===== src/rtl/tcp_tx_pattern_gen_pkg.sv =====
// Shared definitions for the TCP TX pattern generator: register offsets, MODE
// encodings, FSM states, LFSR taps and the pattern next-value helpers.
package tcp_tx_pattern_gen_pkg;

  localparam logic [3:0] OFF_CTRL    = 4'h0;
  localparam logic [3:0] OFF_PATTERN = 4'h1;
  localparam logic [3:0] OFF_LEN3    = 4'h2;
  localparam logic [3:0] OFF_LEN2    = 4'h3;
  localparam logic [3:0] OFF_LEN1    = 4'h4;
  localparam logic [3:0] OFF_LEN0    = 4'h5;
  localparam logic [3:0] OFF_SENT3   = 4'h6;
  localparam logic [3:0] OFF_SENT2   = 4'h7;
  localparam logic [3:0] OFF_SENT1   = 4'h8;
  localparam logic [3:0] OFF_SENT0   = 4'h9;
  localparam logic [3:0] OFF_STATUS  = 4'hA;

  // x^8+x^6+x^5+x^4+1 with a left shift: feedback is the XOR of bits 7,5,4,3
  localparam logic [7:0] LFSR_TAPS = 8'hB8;

  typedef enum logic [1:0] {
    MODE_INC   = 2'b00,
    MODE_DEC   = 2'b01,
    MODE_FIXED = 2'b10,
    MODE_LFSR  = 2'b11
  } mode_e;

  typedef enum logic {
    ST_IDLE = 1'b0,
    ST_RUN  = 1'b1
  } state_e;

  typedef struct packed {
    logic        cont;
    mode_e       mode;
    logic [7:0]  pattern;
    logic [31:0] length;
  } cfg_t;

  function automatic logic [7:0] pat_next(input mode_e m, input logic [7:0] p);
    logic [7:0] n;
    case (m)
      MODE_INC:   n = p + 8'd1;
      MODE_DEC:   n = p - 8'd1;
      MODE_FIXED: n = p;
      default:    n = {p[6:0], ^(p & LFSR_TAPS)};
    endcase
    return n;
  endfunction

  // an all-zero LFSR state would lock up, so seed 0 becomes 1
  function automatic logic [7:0] pat_seed(input mode_e m, input logic [7:0] v);
    return (m == MODE_LFSR && v == 8'h00) ? 8'h01 : v;
  endfunction

endpackage


===== src/rtl/tcp_tx_pattern_gen_src.sv =====
// Pattern byte source: loads the seed and mode at START, then advances one step
// per transmitted byte.
module tcp_tx_pattern_src
  import tcp_tx_pattern_gen_pkg::*;
(
  input  logic       CLK_200M,
  input  logic       SYS_RSTn,
  input  logic       i_srst,
  input  logic       i_load,
  input  mode_e      i_load_mode,
  input  logic [7:0] i_load_val,
  input  logic       i_adv,
  output logic [7:0] o_pat
);

  logic [7:0] r_pat;
  mode_e      r_mode;

  always_ff @(posedge CLK_200M or negedge SYS_RSTn) begin
    if (!SYS_RSTn) begin
      r_pat  <= 8'h00;
      r_mode <= MODE_INC;
    end else if (i_srst) begin
      r_pat  <= 8'h00;
      r_mode <= MODE_INC;
    end else if (i_load) begin
      r_pat  <= pat_seed(i_load_mode, i_load_val);
      r_mode <= i_load_mode;
    end else if (i_adv) begin
      r_pat  <= pat_next(r_mode, r_pat);
    end
  end

  assign o_pat = r_pat;

endmodule


===== src/rtl/tcp_tx_pattern_gen.sv =====
// Programmable TCP TX byte source for the SiTCP TX FIFO port, configured over
// an RBCP register window; emits N bytes or a continuous stream, honouring TX_FULL.
module tcp_tx_pattern_gen
  import tcp_tx_pattern_gen_pkg::*;
#(
  parameter logic [31:0] RBCP_BASE  = 32'h0000_0100,
  parameter logic [31:0] DEF_LENGTH = 32'd1024
) (
  input  logic        CLK_200M,
  input  logic        SYS_RSTn,
  input  logic        SITCP_RST,
  input  logic        TCP_OPEN_ACK,
  input  logic        TCP_TX_FULL,
  output logic        TCP_TX_WR,
  output logic [7:0]  TCP_TX_DATA,
  input  logic [31:0] RBCP_ADDR,
  input  logic        RBCP_WE,
  input  logic        RBCP_RE,
  input  logic [7:0]  RBCP_WD,
  output logic        RBCP_ACK,
  output logic [7:0]  RBCP_RD,
  output logic        BUSY
);

  localparam cfg_t CFG_RST = '{cont: 1'b0, mode: MODE_INC, pattern: 8'h00, length: DEF_LENGTH};

  cfg_t        r_cfg;
  state_e      r_state;
  state_e      w_state_nxt;
  logic [31:0] r_remain;
  logic [31:0] r_sent;
  logic [31:0] r_sent_snap;
  logic        r_run_cont;
  logic        r_done;
  logic        r_aborted;
  logic        r_tx_wr;
  logic [7:0]  r_tx_data;
  logic        r_ack;
  logic [7:0]  r_rd;

  logic [31:0] w_off;
  logic [3:0]  w_reg;
  logic        w_hit;
  logic        w_wr;
  logic        w_rdn;
  logic        w_start;
  logic        w_abort_req;
  logic        w_go;
  logic        w_zero;
  logic        w_abort;
  logic        w_fin;
  logic        w_issue;
  logic        w_busy;
  logic [7:0]  w_pat;
  logic [7:0]  w_status;
  logic [7:0]  w_rd_mux;
  logic        w_unused_wd;

  // window hit is computed on the offset so any 16-byte aligned base works
  assign w_off       = RBCP_ADDR - RBCP_BASE;
  assign w_reg       = w_off[3:0];
  assign w_hit       = (w_off[31:4] == 28'd0);
  assign w_wr        = RBCP_WE & w_hit;
  assign w_rdn       = RBCP_RE & w_hit & ~RBCP_WE;
  assign w_start     = w_wr & (w_reg == OFF_CTRL) & RBCP_WD[0];
  assign w_abort_req = w_wr & (w_reg == OFF_CTRL) & RBCP_WD[2];
  assign w_busy      = (r_state == ST_RUN);
  assign w_status    = {4'b0000, TCP_OPEN_ACK, r_aborted, r_done, w_busy};
  assign w_unused_wd = ^{RBCP_WD[7:6], RBCP_WD[3]};

  always_comb begin
    w_state_nxt = r_state;
    w_go        = 1'b0;
    w_zero      = 1'b0;
    w_abort     = 1'b0;
    w_fin       = 1'b0;
    w_issue     = 1'b0;
    case (r_state)
      ST_IDLE: begin
        if (w_start && TCP_OPEN_ACK) begin
          if (RBCP_WD[1] || r_cfg.length != 32'd0) begin
            w_go        = 1'b1;
            w_state_nxt = ST_RUN;
          end else begin
            w_zero = 1'b1;
          end
        end
      end
      default: begin
        if (w_abort_req || !TCP_OPEN_ACK) begin
          w_abort     = 1'b1;
          w_state_nxt = ST_IDLE;
        end else if (!r_run_cont && r_remain == 32'd0) begin
          w_fin       = 1'b1;
          w_state_nxt = ST_IDLE;
        end else begin
          w_issue = ~TCP_TX_FULL;
        end
      end
    endcase
  end

  always_ff @(posedge CLK_200M or negedge SYS_RSTn) begin
    if (!SYS_RSTn) begin
      r_state <= ST_IDLE;
    end else if (SITCP_RST) begin
      r_state <= ST_IDLE;
    end else begin
      r_state <= w_state_nxt;
    end
  end

  always_ff @(posedge CLK_200M or negedge SYS_RSTn) begin
    if (!SYS_RSTn) begin
      r_cfg <= CFG_RST;
    end else if (SITCP_RST) begin
      r_cfg <= CFG_RST;
    end else if (w_wr) begin
      case (w_reg)
        OFF_CTRL: begin
          r_cfg.cont <= RBCP_WD[1];
          r_cfg.mode <= mode_e'(RBCP_WD[5:4]);
        end
        OFF_PATTERN: r_cfg.pattern        <= RBCP_WD;
        OFF_LEN3:    r_cfg.length[31:24]  <= RBCP_WD;
        OFF_LEN2:    r_cfg.length[23:16]  <= RBCP_WD;
        OFF_LEN1:    r_cfg.length[15:8]   <= RBCP_WD;
        OFF_LEN0:    r_cfg.length[7:0]    <= RBCP_WD;
        default: ;
      endcase
    end
  end

  always_ff @(posedge CLK_200M or negedge SYS_RSTn) begin
    if (!SYS_RSTn) begin
      r_remain   <= 32'd0;
      r_sent     <= 32'd0;
      r_run_cont <= 1'b0;
      r_done     <= 1'b0;
      r_aborted  <= 1'b0;
      r_tx_wr    <= 1'b0;
      r_tx_data  <= 8'h00;
    end else if (SITCP_RST) begin
      r_remain   <= 32'd0;
      r_sent     <= 32'd0;
      r_run_cont <= 1'b0;
      r_done     <= 1'b0;
      r_aborted  <= 1'b0;
      r_tx_wr    <= 1'b0;
      r_tx_data  <= 8'h00;
    end else begin
      r_tx_wr <= w_issue;
      if (w_issue) begin
        r_tx_data <= w_pat;
        r_sent    <= r_sent + 32'd1;
        if (!r_run_cont) r_remain <= r_remain - 32'd1;
      end
      // CONT is captured at START so a later CTRL write (e.g. ABORT) cannot change a live run
      if (w_go) begin
        r_remain   <= r_cfg.length;
        r_run_cont <= RBCP_WD[1];
        r_sent     <= 32'd0;
        r_done     <= 1'b0;
        r_aborted  <= 1'b0;
      end
      if (w_zero) begin
        r_sent    <= 32'd0;
        r_done    <= 1'b1;
        r_aborted <= 1'b0;
      end
      if (w_fin)   r_done    <= 1'b1;
      if (w_abort) r_aborted <= 1'b1;
    end
  end

  tcp_tx_pattern_src u_src (
    .CLK_200M    (CLK_200M),
    .SYS_RSTn    (SYS_RSTn),
    .i_srst      (SITCP_RST),
    .i_load      (w_go),
    .i_load_mode (mode_e'(RBCP_WD[5:4])),
    .i_load_val  (r_cfg.pattern),
    .i_adv       (w_issue),
    .o_pat       (w_pat)
  );

  always_comb begin
    w_rd_mux = 8'h00;
    case (w_reg)
      OFF_CTRL:    w_rd_mux = {2'b00, r_cfg.mode, 2'b00, r_cfg.cont, 1'b0};
      OFF_PATTERN: w_rd_mux = r_cfg.pattern;
      OFF_LEN3:    w_rd_mux = r_cfg.length[31:24];
      OFF_LEN2:    w_rd_mux = r_cfg.length[23:16];
      OFF_LEN1:    w_rd_mux = r_cfg.length[15:8];
      OFF_LEN0:    w_rd_mux = r_cfg.length[7:0];
      OFF_SENT3:   w_rd_mux = r_sent[31:24];
      OFF_SENT2:   w_rd_mux = r_sent_snap[23:16];
      OFF_SENT1:   w_rd_mux = r_sent_snap[15:8];
      OFF_SENT0:   w_rd_mux = r_sent_snap[7:0];
      OFF_STATUS:  w_rd_mux = w_status;
      default:     w_rd_mux = 8'h00;
    endcase
  end

  // reading the SENT MSB freezes the lower bytes so a 4-byte read is coherent
  always_ff @(posedge CLK_200M or negedge SYS_RSTn) begin
    if (!SYS_RSTn) begin
      r_ack       <= 1'b0;
      r_rd        <= 8'h00;
      r_sent_snap <= 32'd0;
    end else if (SITCP_RST) begin
      r_ack       <= 1'b0;
      r_rd        <= 8'h00;
      r_sent_snap <= 32'd0;
    end else begin
      r_ack <= w_wr | w_rdn;
      r_rd  <= w_rdn ? w_rd_mux : 8'h00;
      if (w_rdn && w_reg == OFF_SENT3) r_sent_snap <= r_sent;
    end
  end

  assign TCP_TX_WR   = r_tx_wr;
  assign TCP_TX_DATA = r_tx_data;
  assign RBCP_ACK    = r_ack;
  assign RBCP_RD     = r_rd;
  assign BUSY        = w_busy;

endmodule


===== config.mk =====
export PLATFORM = asap7
export DESIGN_NAME = tcp_tx_pattern_gen
export DESIGN_NICKNAME = d
export VERILOG_FILES = /design/src/rtl/tcp_tx_pattern_gen_pkg.sv /design/src/rtl/tcp_tx_pattern_gen_src.sv /design/src/rtl/tcp_tx_pattern_gen.sv
export SDC_FILE = /design/constraint.sdc
export NUM_CORES = 1
export LEC_CHECK = 0
export ABC_AREA = 1
export BUFFER_PORTS_ARGS = -buffer_cell BUFx2_ASAP7_75t_R
export CORE_MARGIN = 2
export CORE_UTILIZATION = 67
export CORNER = BC
export DETAILED_ROUTE_END_ITERATION = 8
export GPL_TIMING_DRIVEN = 1
export PLACE_DENSITY = 0.94
export SYNTH_ARGS = -nofsm -noshare
export SYNTH_HDL_FRONTEND = slang
export SYNTH_SLANG_ARGS = --single-unit

===== constraint.sdc =====
# times in ps, capacitances in fF
create_clock -name CLK_200M -period 540 [get_ports CLK_200M]
set_input_delay 108 -clock CLK_200M [delete_from_list [all_inputs] [get_ports CLK_200M]]
set_output_delay 108 -clock CLK_200M [all_outputs]
set_load 5 [all_outputs]

Yosys cells after proc, flatten, opt, wreduce, memory -nomap -nowiden
Index checks and enable logic that the tools add are counted.
{"block": "classes", "add_sub_neg": 5, "eq_ne": 15, "n_mux": 59, "bitwise": 9, "n_reduce_logical": 37}
{"cell": "two-way mux 32 bit", "n": 8}
{"cell": "two-way mux 8 bit", "n": 13}
{"cell": "case mux 8 bit (11 select lines)", "n": 1}
{"cell": "two-way mux 43 bit", "n": 2}
{"cell": "two-way mux 24 bit", "n": 2}
{"cell": "adder 32 x 1 -> 32 bit, second input constant", "n": 1}
{"cell": "zero test 32 bit", "n": 1}
{"cell": "nonzero test 32 bit", "n": 1}
{"cell": "subtractor 32 x 1 -> 32 bit, second input constant", "n": 1}
{"cell": "subtractor 32 x 9 -> 32 bit, second input constant", "n": 1}
{"cell": "two-way mux 1 bit", "n": 29}
{"cell": "zero test 28 bit", "n": 1}
{"cell": "case mux 8 bit (3 select lines)", "n": 1}
{"cell": "nonzero test 2 bit", "n": 10}
{"cell": "equality test 4 x 3 -> 1 bit, second input constant", "n": 4}
{"cell": "AND reduction 2 bit", "n": 8}
{"cell": "equality test 4 bit, second input constant", "n": 3}
{"cell": "nonzero test 4 bit", "n": 3}
{"cell": "adder 8 x 1 -> 8 bit, second input constant", "n": 1}
{"cell": "equality test 4 x 2 -> 1 bit, second input constant", "n": 2}
{"cell": "zero test 8 bit", "n": 1}
{"cell": "XOR reduction 8 bit", "n": 1}
{"cell": "subtractor 8 x 1 -> 8 bit, second input constant", "n": 1}
{"cell": "AND 1 bit", "n": 6}
{"cell": "14 further kinds", "n": 23}
{"block": "totals", "ff_bits": 163, "input_bits": 47, "output_inout_bits": 19, "word_cells": 145}

Longest topological paths before layout
Gate-level depths: netlist (run 1).
{"block": "logic_depth", "depth_word": 12, "mapped_depth": 17, "depth_no_buf": 16}

Cells and area by module
A second synthesis (run 1) with hierarchy kept.
{"block": "hier_totals", "hier_cells": 1382, "area_unflattened_um2": 177.307}
{"mod": "tcp_tx_pattern_gen", "n_inst": 1, "cells_each": 1232, "area_each_um2": 159.053, "seq_area_each_um2": 57.999}
{"mod": "tcp_tx_pattern_src", "n_inst": 1, "cells_each": 150, "area_each_um2": 18.254, "seq_area_each_um2": 3.791}

Worst setup path before layout (run 1)
Ideal clock, no wire load.
{"block": "synth_timing", "kind": "input port to flip-flop", "startpoint": "input port RBCP_ADDR[12]", "endpoint": "register r_remain[15]", "setup_time_ps": 15.0, "arrival_time_ps": 381.3, "required_time_ps": 525.0, "path_slack_ps": 143.7, "cell_stages": 17, "n_path_buf": 2, "path_cell_list": "NOR2x1 > INVx1 > NOR2x2 > NAND2x1 > OR2x2 > XNOR2x2 > INVx1 > NAND2x1 > NOR2x2 > NAND2x2 > OAI21x1 > BUFx6f > NOR2x2 > AOI21x1 > BUFx12f > NAND2x2 > NAND2x2"}
{"block": "synth_via", "elab_chain_len": 10, "word_cells_on_any_way": 17, "cone_classes": "add/sub: 1; eq/ne: 1; mux: 6; bitwise: 4; reduce/logical: 5"}
{"element": "from (decl)", "line": "tcp_tx_pattern_gen.sv:16", "text": "input logic [31:0] RBCP_ADDR,"}
{"element": "subtractor 32 x 9 -> 32 bit (*)", "line": "tcp_tx_pattern_gen.sv:60", "text": "assign w_off = RBCP_ADDR - RBCP_BASE;"}
{"element": "zero test 28 bit (*)", "line": "tcp_tx_pattern_gen.sv:62", "text": "assign w_hit = (w_off[31:4] == 28'd0);"}
{"element": "AND 1 bit (*)", "line": "tcp_tx_pattern_gen.sv:63", "text": "assign w_wr = RBCP_WE & w_hit;"}
{"element": "AND 1 bit (*)", "line": "tcp_tx_pattern_gen.sv:65, tcp_tx_pattern_gen.sv:66"}
{"element": "AND 1 bit (on tied branches)", "line": "tcp_tx_pattern_gen.sv:65, tcp_tx_pattern_gen.sv:66"}
{"element": "logical AND 1 bit / logical OR 1 bit (equally long branches)", "line": "tcp_tx_pattern_gen.sv:80, tcp_tx_pattern_gen.sv:90"}
{"element": "two-way mux 1 bit (on tied branches)", "line": "tcp_tx_pattern_gen.sv:80, tcp_tx_pattern_gen.sv:90"}
{"element": "two-way mux 1 bit", "line": "tcp_tx_pattern_gen.sv:78", "text": "case (r_state)"}
{"element": "!= test 3 x 2 -> 1 bit (no source line), or another cell as far along"}
{"element": "AND reduction 2 bit (no source line) / two-way mux 32 bit (equally long branches)"}
{"element": "to (signal assigned)", "line": "tcp_tx_pattern_gen.sv:156", "text": "if (!r_run_cont) r_remain <= r_remain - 32'd1;"}
{"element": "to (signal assigned)", "line": "tcp_tx_pattern_gen.sv:160", "text": "r_remain <= r_cfg.length;"}
{"element": "to (decl)", "line": "tcp_tx_pattern_gen.sv:30", "text": "logic [31:0] r_remain;"}
Mark *: on every way between the ends. The rest lies on a longest branch, timed or not.
A chain may end at the register's enable or synchronous reset.

Final worst setup path (run 1)
{"block": "layout_timing", "startpoint": "register u_src.r_mode[1]", "endpoint": "register u_src.r_pat[7] (netlist: u_src.o_pat[7])"}
{"block": "layout_via", "elab_chain_len": 5, "word_cells_on_any_way": 9, "cone_classes": "eq/ne: 3; mux: 4; reduce/logical: 2"}
{"element": "from (decl)", "line": "tcp_tx_pattern_gen_src.sv:17", "text": "mode_e r_mode;"}
{"element": "from (signal assigned)", "line": "tcp_tx_pattern_gen_src.sv:28", "text": "r_mode <= i_load_mode;"}
{"element": "equality test 2 bit, or another cell as far along", "line": "tcp_tx_pattern_gen_pkg.sv:41", "text": "case (m)"}
{"element": "case mux 8 bit (3 select lines)", "line": "tcp_tx_pattern_gen_pkg.sv:41"}
{"element": "two-way mux 8 bit", "line": "tcp_tx_pattern_gen_src.sv:29", "text": "end else if (i_adv) begin"}
{"element": "two-way mux 8 bit", "line": "tcp_tx_pattern_gen_src.sv:26", "text": "end else if (i_load) begin"}
{"element": "two-way mux 8 bit", "line": "tcp_tx_pattern_gen_src.sv:23", "text": "end else if (i_srst) begin"}
{"element": "to (signal assigned)", "line": "tcp_tx_pattern_gen_src.sv:27", "text": "r_pat <= pat_seed(i_load_mode, i_load_val);"}
{"element": "to (signal assigned)", "line": "tcp_tx_pattern_gen_src.sv:30", "text": "r_pat <= pat_next(r_mode, r_pat);"}
{"element": "to (decl)", "line": "tcp_tx_pattern_gen_src.sv:16", "text": "logic [7:0] r_pat;"}
Parallel ways exist; a longest one is shown, timed or not. The select of a mux whose other input is x is not followed.

==> flow_metrics.env, run 1 <==
export IMPL_power_frac_comb_pct=42.3
export IMPL_synth_flop_cell="DFFASRHQNx1"
export IMPL_layout_nets=1549
export IMPL_grt_pass1_wl_microns=5878
export IMPL_via_per_inst=7.606
export IMPL_die_w_microns=19.98
export IMPL_ys_top_cells_by_area="DFFASRHQNx1, NOR2x1, NAND2x1"
export IMPL_start_util_pct=68.61
export IMPL_drv_cap=0
export IMPL_synth_commonest_cells="INVx1, DFFASRHQNx1, NOR2x1"
export IMPL_final_util_pct=76.88
export IMPL_tns_ps=0
export IMPL_post_drt_wl_per_cell_microns=2.342
export IMPL_avgSynthCellArea_sq_um=0.1332
export IMPL_tightest_slew_ps=145.8
export IMPL_p_int_mw=0.8227
export IMPL_fin_crit_sh_pct=81.03
export IMPL_clock_fmax_mhz=2285
export IMPL_wl_m2_microns=1118
export IMPL_die_h_microns=19.98
export IMPL_ios=66
export IMPL_seqPwrFrac_pct=26.7
export IMPL_synth_distinct_cells=41
export IMPL_num_vias=12380
export IMPL_drtAntennaViolNets=0
export IMPL_rsz0062_at_grt="no"
export IMPL_wirelength_microns=3813
export IMPL_hpwl_microns=2758
export IMPL_gp_congestion=0.6332
export IMPL_placementRows=58
export IMPL_core_area_sq_um=249.5
export IMPL_crit_arrival_ps=489
export IMPL_die_area_sq_um=399.3
export IMPL_track_usage_pct=11.14
export IMPL_r2r_slack_ps=102
export IMPL_yosysTopAreaCellShare_pct=36.10
export IMPL_critPathRequiredTime_ps=591
export IMPL_tritoncts="built"
export IMPL_slew_headroom_pct=54.43
export IMPL_drv_slew=0
export IMPL_hold_buffers=0
export IMPL_clkPwrFrac_pct=31.0
export IMPL_postSynthCellCount=1285
export IMPL_synth_seq_cells=163
export IMPL_antenna_cells=0
export IMPL_cp_max_fo=13
export IMPL_detail_route_first_pass_iterations=7
export IMPL_peakVddDrop_v=0.005481
export IMPL_clock_path_buffers=2
export IMPL_place_ws_ps=70.91
export IMPL_grt_max_degree=88
export IMPL_areaGrowthSynthToFinish_pct=12.05
export IMPL_clock_skew_final_ps=6.462
export IMPL_clk_latency_ps=67
export IMPL_root_buffer="BUFx4"
export IMPL_synthMostInstantiatedCell="INVx1"
export IMPL_grt_pass1_vias=11230
export IMPL_ys_warnings_count=1
export IMPL_p_leak_nw=99.89
export IMPL_stdcell_count=1628
export IMPL_p_sw_mw=0.6341
export IMPL_dp_cells=1595
export IMPL_wl_m4_microns=597
export IMPL_synth_largest_area_cell="DFFASRHQNx1"
export IMPL_dr_first_iter_drc_count=437
export IMPL_cts_sinks=163
export IMPL_port_buffer_count=65
export IMPL_clkTransAtPathRegs_ps=17
export IMPL_finalSetupViolCount=0
export IMPL_htree_levels=4
export IMPL_cts_resized=0
export IMPL_total_power_mw=1.457
export IMPL_hold_class="flip-flop to flip-flop"
export IMPL_drc_errors=0
export IMPL_yosysSeqAreaShare_pct=36.10
export IMPL_synth_area_sq_um=171.2
export IMPL_cts_setup_buffers=0
export IMPL_finalHoldViolCount=0
export IMPL_layout_setup_ws_ps=102.4
export IMPL_cp_end_kind="flip-flop"
export IMPL_cts_buffers=17
export IMPL_m3WireLength_microns=1988
export IMPL_globalRouteOverflowTotal=0
export IMPL_status="finished, final reports clean"
export IMPL_swShare_pct=43.52
export IMPL_drive_gt1_share_pct=23.88
export IMPL_synthArstFlopShare_pct=100.0
export IMPL_powerDensity_nw_per_um2=7596
export IMPL_worstSetupPathType="flip-flop to flip-flop"
export IMPL_period_needed_ps=437.6
export IMPL_critPathLaunchType="flip-flop"
## stage by stage
step	hold WS, ps	cell area (sq um)
floorplan	37.89	178.3
global placement	39.04	183.8
detailed placement	39.11	183.8
CTS	39.57	191.5
global route	40.34	191.8
finish	39.50	191.8
## cell type report
| type | count | area (sq um) |
|---|---|---|
| Multi-Input combinational cell | 888 | 97.04 |
| Tap cell | 116 | 3.383 |
| Fill cell | 1027 | 57.66 |
| Clock inverter | 15 | 4.359 |
| Clock buffer | 17 | 3.368 |
| Tie cell | 163 | 7.130 |
| Sequential cell | 163 | 61.79 |
| Timing Repair Buffer | 81 | 6.619 |
| Inverter | 185 | 8.106 |
## worst max-delay path, stage by stage, from the launching register on
cell and delay (ps):
DFFASRHQNx1 69, INVx1 50, NOR2x1 35, INVx1 40
MAJx2 33, FAx1 16, INVx1 13, FAx1 17
INVx1 16, FAx1 28, AOI21x1 13, MAJx2 22
XOR2x2 18, OA21x2 17, OAI22x1 12, NAND2x1 9
NAND2x1 10
## worst paths after layout
| check | from | end | depth (start not counted) |
|---|---|---|---|
| max | u_src.r_mode[1] | u_src.o_pat[7] | 16 |
| min | TCP_TX_DATA[3] | TCP_TX_DATA[3] | 1 |
| max reg2reg | u_src.r_mode[1] | u_src.o_pat[7] | 16 |
| min reg2reg | TCP_TX_DATA[3] | TCP_TX_DATA[3] | 1 |
| max in group asynchronous | SYS_RSTn | r_cfg[10] | 2 |
| min in group asynchronous | SYS_RSTn | r_sent[7] | 1 |
## per-layer routing
layer,GRT usage (%),vias to the layer above,part of all wire [%]
M1,-,4437,-
M3,23.68,1234,52
M7,0,-,0
M2,24.52,6579,29
M4,3.685,129,16
M6,0,0,0.026
M5,2.201,4,2.8
## placed cells by master (no fill, tap or decap), types with 3 or more instances in the layout
cell,Yosys,layout
INVx1,184,184
DFFASRHQNx1,163,163
TIEHIx1,1,163
NOR2x1,149,149
NAND2x1,127,127
AO21x1,102,102
NAND2x2,66,66
BUFx2,41,64
OAI21x1,60,60
AND2x2,49,49
XOR2x2,49,49
AND3x1,41,41
OA21x2,41,41
OAI22x1,31,31
AOI21x1,30,30
NAND3x1,20,20
BUFx10,0,16
AND4x1,14,14
NOR3x1,13,13
NOR2x2,12,12
BUFx3,3,12
OR5x1,10,10
OA211x2,8,8
AOI22x1,8,8
OR3x1,8,8
OR4x1,8,8
AND5x1,8,8
OA22x2,7,7
XNOR2x2,6,6
OR2x2,5,5
CKINVDCx8,0,5
BUFx6f,1,4
AO32x1,3,3
FAx1,3,3
INVx5,0,3
CKINVDCx10,0,3
## registers in the layout, summed over array words and instances, names as in the netlist, 2 cells and up
| name | count |
|---|---|
| RBCP_RD | 8 |
| TCP_TX_DATA | 8 |
| r_cfg | 43 |
| r_remain | 32 |
| r_sent | 32 |
| r_sent_snap | 24 |
| u_src.o_pat | 8 |
| u_src.r_mode | 2 |
## power groups by stage
stage / clock, mW / sequential (mW) / combinational [mW]
detailed placement: 0 / 0.396 / 0.605
global placement: 0 / 0.395 / 0.597
CTS: 0.449 / 0.389 / 0.612
floorplan: 0 / 0.388 / 0.551
global route: 0.465 / 0.392 / 0.639
finish: 0.451 / 0.389 / 0.617
## kinds of logic after synthesis
kind of cell / synth area share, %
and+or+nand+nor: 31.98
xor gates and xnor gates: 5.256
AOI/OAI and AO/OA: 18.94
DFF: 36.10
adders and majority gates: 0.5111
other: 0.02555
buffers and inverters: 7.181
Note: power is estimated with default switching activity, not from simulation.
==> run 2, diff against run 1 <==
CORE_UTILIZATION = 56   (was 67)
PLACE_DENSITY = 0.85   (was 0.94)
clock period = 350 ps   (was 540 ps; I/O delays follow)
==> flow_metrics.env, run 2 (synthesis gave the netlist of run 1 again) <==
export IMPL_finalHoldViolCount=0
export IMPL_wirelength_microns=3663
export IMPL_crit_arrival_ps=387
export IMPL_layout_setup_ws_ps=11.76
export IMPL_tightest_slew_ps=135.5
export IMPL_clock_skew_final_ps=5.209
export IMPL_place_ws_ps=-7.530
export IMPL_drtAntennaViolNets=0
export IMPL_detail_route_first_pass_iterations=4
export IMPL_drv_slew=0
export IMPL_ios=66
export IMPL_powerDensity_nw_per_um2=11150
export IMPL_htree_levels=4
export IMPL_top_register="r_cfg"
export IMPL_num_vias=12230
export IMPL_final_util_pct=65.06
export IMPL_hold_class="input port to async pin"
export IMPL_critPathLaunchType="flip-flop"
export IMPL_cp_max_fo=10
export IMPL_hpwl_microns=2881
export IMPL_dr_first_iter_drc_count=321
export IMPL_placementRows=64
export IMPL_slew_headroom_pct=57.67
export IMPL_rsz0062_at_grt="no"
export IMPL_port_buffer_count=65
export IMPL_globalRouteOverflowTotal=0
export IMPL_tritoncts="built"
export IMPL_dp_cells=1664
export IMPL_top_regs="r_cfg x43, r_remain x32, r_sent x32"
export IMPL_cp_end_kind="flip-flop"
export IMPL_clock_path_buffers=2
export IMPL_stdcell_count=1695
export IMPL_areaGrowthSynthToFinish_pct=14.20
export IMPL_fin_crit_sh_pct=96.64
export IMPL_post_drt_wl_per_cell_microns=2.161
export IMPL_total_power_mw=2.179
export IMPL_die_area_sq_um=461.5
export IMPL_layout_nets=1607
export IMPL_die_w_microns=21.48
export IMPL_grt_pass1_wl_microns=5741
export IMPL_drive_gt1_share_pct=26.99
export IMPL_period_needed_ps=338.2
export IMPL_cts_sinks=163
export IMPL_track_usage_pct=9.629
export IMPL_antenna_cells=0
export IMPL_gp_congestion=0.6098
export IMPL_largest_register_ffs=43
export IMPL_drv_cap=0
export IMPL_cts_buffers=17
export IMPL_worstSetupPathType="flip-flop to flip-flop"
export IMPL_finalSetupViolCount=0
export IMPL_final_cell_mix="INVx1, DFFASRHQNx1, TIEHIx1, NOR2x1, NAND2x1"
export IMPL_clkTransAtPathRegs_ps=12
export IMPL_p_leak_nw=106.8
export IMPL_start_util_pct=56.97
export IMPL_via_per_inst=7.216
export IMPL_hold_buffers=0
export IMPL_fin_area_sq_um=195.5
export IMPL_core_area_sq_um=300.5
export IMPL_critPathRequiredTime_ps=398
export IMPL_placed_area_sq_um=190.5
export IMPL_peakVddDrop_v=0.003888
export IMPL_clock_fmax_mhz=2957
export IMPL_grt_max_degree=72
export IMPL_clk_latency_ps=65
export IMPL_root_buffer="BUFx4"
export IMPL_status="finished, final reports clean"
export IMPL_drc_errors=0
export IMPL_grt_pass1_vias=11210
export IMPL_layout_commonest_cell="INVx1"
export IMPL_die_h_microns=21.48
[run 2: final cells by class]
type                    instances  area, sq um
multi-input cells             888        97.35
inverters                     185        8.150
flip-flops and latches        163        61.79
fillers                      1431        105.0
repair buffers                139        12.57
clock inverters                 7       0.6124
clock buffers                  22        4.141
tie cells                     163        7.130
well taps                     128        3.732
[run 2: worst max-delay path: stages (launching register included)]
cell         delay [ps]
DFFASRHQNx1          50
NAND2x1              23
NOR2x2               18
NAND3x1              24
NOR3x1               18
NAND3x1              24
NOR2x1               13
NAND3x1              18
NOR3x1               21
AOI21x1              14
NAND3x1              19
AOI21x1              14
BUFx6f               16
BUFx6f               21
NAND2x2              10
NAND2x2               7
[run 2: repair_timing]
action                     4_1_cts  5_1_grt
gates resized for setup          0        1
setup endpoints to repair        0       29
setup buffers                    0        2
[run 2: layer usage]
layer  vias to the layer above  track usage [%]  wire length (microns)
M1                        4548                -                      -
M2                        6695            21.83                   1212
M3                         928            20.29                   1886
M4                          60            3.273                    514
M5                           0            1.340                     49
M6                           0                0                      0
M7                           -                0                      0
[run 2: through the flow]
step / hold WS, ps / setup TNS (ps)
floorplan: 37.89 / -77.38
global placement: 38.91 / -52.72
detailed placement: 39.19 / -237.1
CTS: 8.623 / 0
global route: 6.024 / 0
finish: 6.764 / 0
[run 2: where the power goes]
group          internal, mW  switching (mW)
clock                 0.337           0.271
combinational         0.440           0.531
sequential            0.524          0.0754
[run 2: path summary, 6_finish.rpt]
check,from,to,slack (ps),depth (start not counted)
min in group CLK_200M,RBCP_RE,RBCP_ACK,27,2
max,r_remain[1],r_remain[9],12,15
min reg2reg,r_sent[7],r_sent[7],40,1
max in group asynchronous,SYS_RSTn,r_sent[21],244,2
max reg2reg,r_remain[1],r_remain[9],12,15
min,SYS_RSTn,r_remain[9],7,1
==> run 3, diff against run 2 <==
CORE_MARGIN = not set   (was 2)
MAX_ROUTING_LAYER = M5   (was not set)
==> flow_metrics.env, run 3 (synthesis gave the netlist of run 1 again) <==
export IMPL_status="finished, final reports clean"
export IMPL_drv_cap=0
export IMPL_crit_path_cell_trace="NAND2x1, NOR2x2, NAND3x1, NOR3x1, NAND3x1, NOR2x1, NAND3x1, NOR3x1, AOI21x1, NAND3x1, AOI21x1, BUFx6f, BUFx6f, NAND2x2, NAND2x2"
export IMPL_drtAntennaViolNets=0
export IMPL_layout_setup_ws_ps=15.32
export IMPL_period_needed_ps=334.7
export IMPL_critPathLaunchType="flip-flop"
export IMPL_rsz0062_at_grt="no"
export IMPL_cp_max_fo=7
export IMPL_clkPwrFrac_pct=28.2
export IMPL_crit_arrival_ps=383
export IMPL_ios=66
export IMPL_clock_skew_final_ps=6.004
export IMPL_p_int_mw=1.262
export IMPL_cts_sinks=163
export IMPL_r2r_slack_ps=15
export IMPL_hold_buffers=0
export IMPL_die_area_sq_um=379.6
export IMPL_p_leak_nw=108.0
export IMPL_r2r_end="r_remain[31]"
export IMPL_cp_end_kind="flip-flop"
export IMPL_core_area_sq_um=301.4
export IMPL_multi_input_area_sq_um=97.35
export IMPL_antenna_cells=0
export IMPL_grt_max_degree=50
export IMPL_clkTransAtPathRegs_ps=16
export IMPL_layout_commonest_cell="INVx1"
export IMPL_cp_endpoint="r_remain[31]"
export IMPL_peakVddDrop_v=0.004181
export IMPL_placed_area_sq_um=191.8
export IMPL_slew_headroom_pct=52.34
export IMPL_layout_nets=1613
export IMPL_start_util_pct=56.79
export IMPL_largest_register_ffs=43
export IMPL_hold_class="input port to async pin"
export IMPL_clk_latency_ps=66
export IMPL_placementRows=64
export IMPL_clock_fmax_mhz=2988
export IMPL_p_sw_mw=0.9222
export IMPL_seq_area_sq_um=61.79
export IMPL_cpPeakStageDelay_ps=49
export IMPL_clock_path_buffers=2
export IMPL_drc_errors=0
export IMPL_wirelength_microns=3591
export IMPL_htree_levels=4
export IMPL_globalRouteOverflowTotal=0
export IMPL_path_common_cell="NAND3x1"
export IMPL_num_vias=12180
export IMPL_place_ws_ps=-5.693
export IMPL_drive_gt1_share_pct=27.41
export IMPL_cts_setup_buffers=0
export IMPL_worstSetupPathType="flip-flop to flip-flop"
export IMPL_grt_pass1_wl_microns=5690
export IMPL_areaGrowthSynthToFinish_pct=15.51
export IMPL_port_buffer_count=65
export IMPL_drv_slew=0
export IMPL_tightest_slew_ps=152.5
export IMPL_gp_congestion=0.6802
export IMPL_hpwl_microns=2842
export IMPL_top_register="r_cfg"
export IMPL_finalSetupViolCount=0
export IMPL_fin_crit_sh_pct=95.62
export IMPL_fin_area_sq_um=197.7
export IMPL_timing_rr_start="r_remain[1]"
export IMPL_grt_pass1_vias=11010
export IMPL_finalHoldViolCount=0
export IMPL_final_cell_mix="INVx1, DFFASRHQNx1, TIEHIx1, NOR2x1, NAND2x1"
export IMPL_critPathRequiredTime_ps=399
export IMPL_powerDensity_nw_per_um2=11050
export IMPL_swShare_pct=42.21
export IMPL_cts_buffers=17
export IMPL_top_regs="r_cfg x43, r_remain x32, r_sent x32"
export IMPL_die_h_microns=19.48
export IMPL_cp_startpoint="r_remain[1]"
export IMPL_seqPwrFrac_pct=27.4
export IMPL_track_usage_pct=15.14
export IMPL_via_per_inst=7.146
export IMPL_slowest_stage="DFFASRHQNx1"
export IMPL_fillers=1439
export IMPL_die_w_microns=19.48
export IMPL_tritoncts="built"
export IMPL_power_frac_comb_pct=44.5
export IMPL_reg2regPathDepth=15
export IMPL_dr_first_iter_drc_count=327
export IMPL_root_buffer="BUFx4"
export IMPL_detail_route_first_pass_iterations=4
export IMPL_post_drt_wl_per_cell_microns=2.107
[run 3: cell types whose count changed in the layout (fill, tap and decap cells not counted)]
cell and change:
BUFx2 -1, BUFx3 -4, CKINVDCx6p67 +2, BUFx6f +10
INVx3 +1, INVx4 +2, BUFx8 -4, CKINVDCx5p33 +3
[run 3: worst min-delay path by stage]
stage                               from              to  cells after the start
after CTS                       SYS_RSTn  u_src.o_pat[2]                      1
final                           SYS_RSTn  u_src.o_pat[2]                      1
after global routing            SYS_RSTn  u_src.o_pat[2]                      1
after global placement         r_sent[7]       r_sent[7]                      1
after floorplan                r_sent[7]       r_sent[7]                      1
after detailed placement  TCP_TX_DATA[2]  TCP_TX_DATA[2]                      1
[run 3: power groups by stage]
stage / combinational [mW] / clock [mW] / sequential [mW]
after CTS: 0.969 / 0.616 / 0.598
after floorplan: 0.851 / 0 / 0.599
after detailed placement: 0.965 / 0 / 0.609
final: 0.972 / 0.615 / 0.598
after global placement: 0.953 / 0 / 0.607
after global routing: 1.01 / 0.636 / 0.601
[run 3: routing by layer]
metal  vias up  GRT usage (%)  wire length (microns)
M1        4563              -                      -
M2        6617          27.38                   1209
M3         916          24.18                   1832
M4          81          2.481                    448
M5           0          2.559                    100
M6           0              -                      0
M7           -              -                      0
[run 3: critical path, delay by kind of cell (launching register included)]
family | cells | cell delay (ps)
AO/OA/AOI/OAI | 2 | 29
buffers and inverters | 2 | 38
flip-flops | 1 | 49
AND/OR/NAND/NOR | 11 | 193
[run 3: metrics by stage]
step / std cells / TNS (ps) / utilization, % / hold slack, ps / power, mW
finish: 1704 / 0 / 65.60 / 7.721 / 2.184
global route: 1704 / 0 / 65.60 / 11.53 / 2.249
floorplan: 1447 / -77.38 / - / 37.89 / 1.450
detailed placement: 1672 / -154.4 / 63.63 / 39.03 / 1.573
global placement: 1672 / -27.72 / 63.63 / 38.82 / 1.560
CTS: 1704 / 0 / 65.58 / 15.00 / 2.182
[run 3: area by class of cell]
cell class	count	area share, %
multi-input combinational	888	49.24
sequential	163	31.25
timing repair buffer	145	6.917
inverter	185	4.122
tie	163	3.606
tap	128	1.888
clock buffer	17	1.703
clock inverter	15	1.276
[run 3: timing repair]
item | in CTS | in global routing
endpoints found under the setup margin | 0 | 24
gates resized for setup | 0 | 1
hold endpoints to repair | 0 | 0
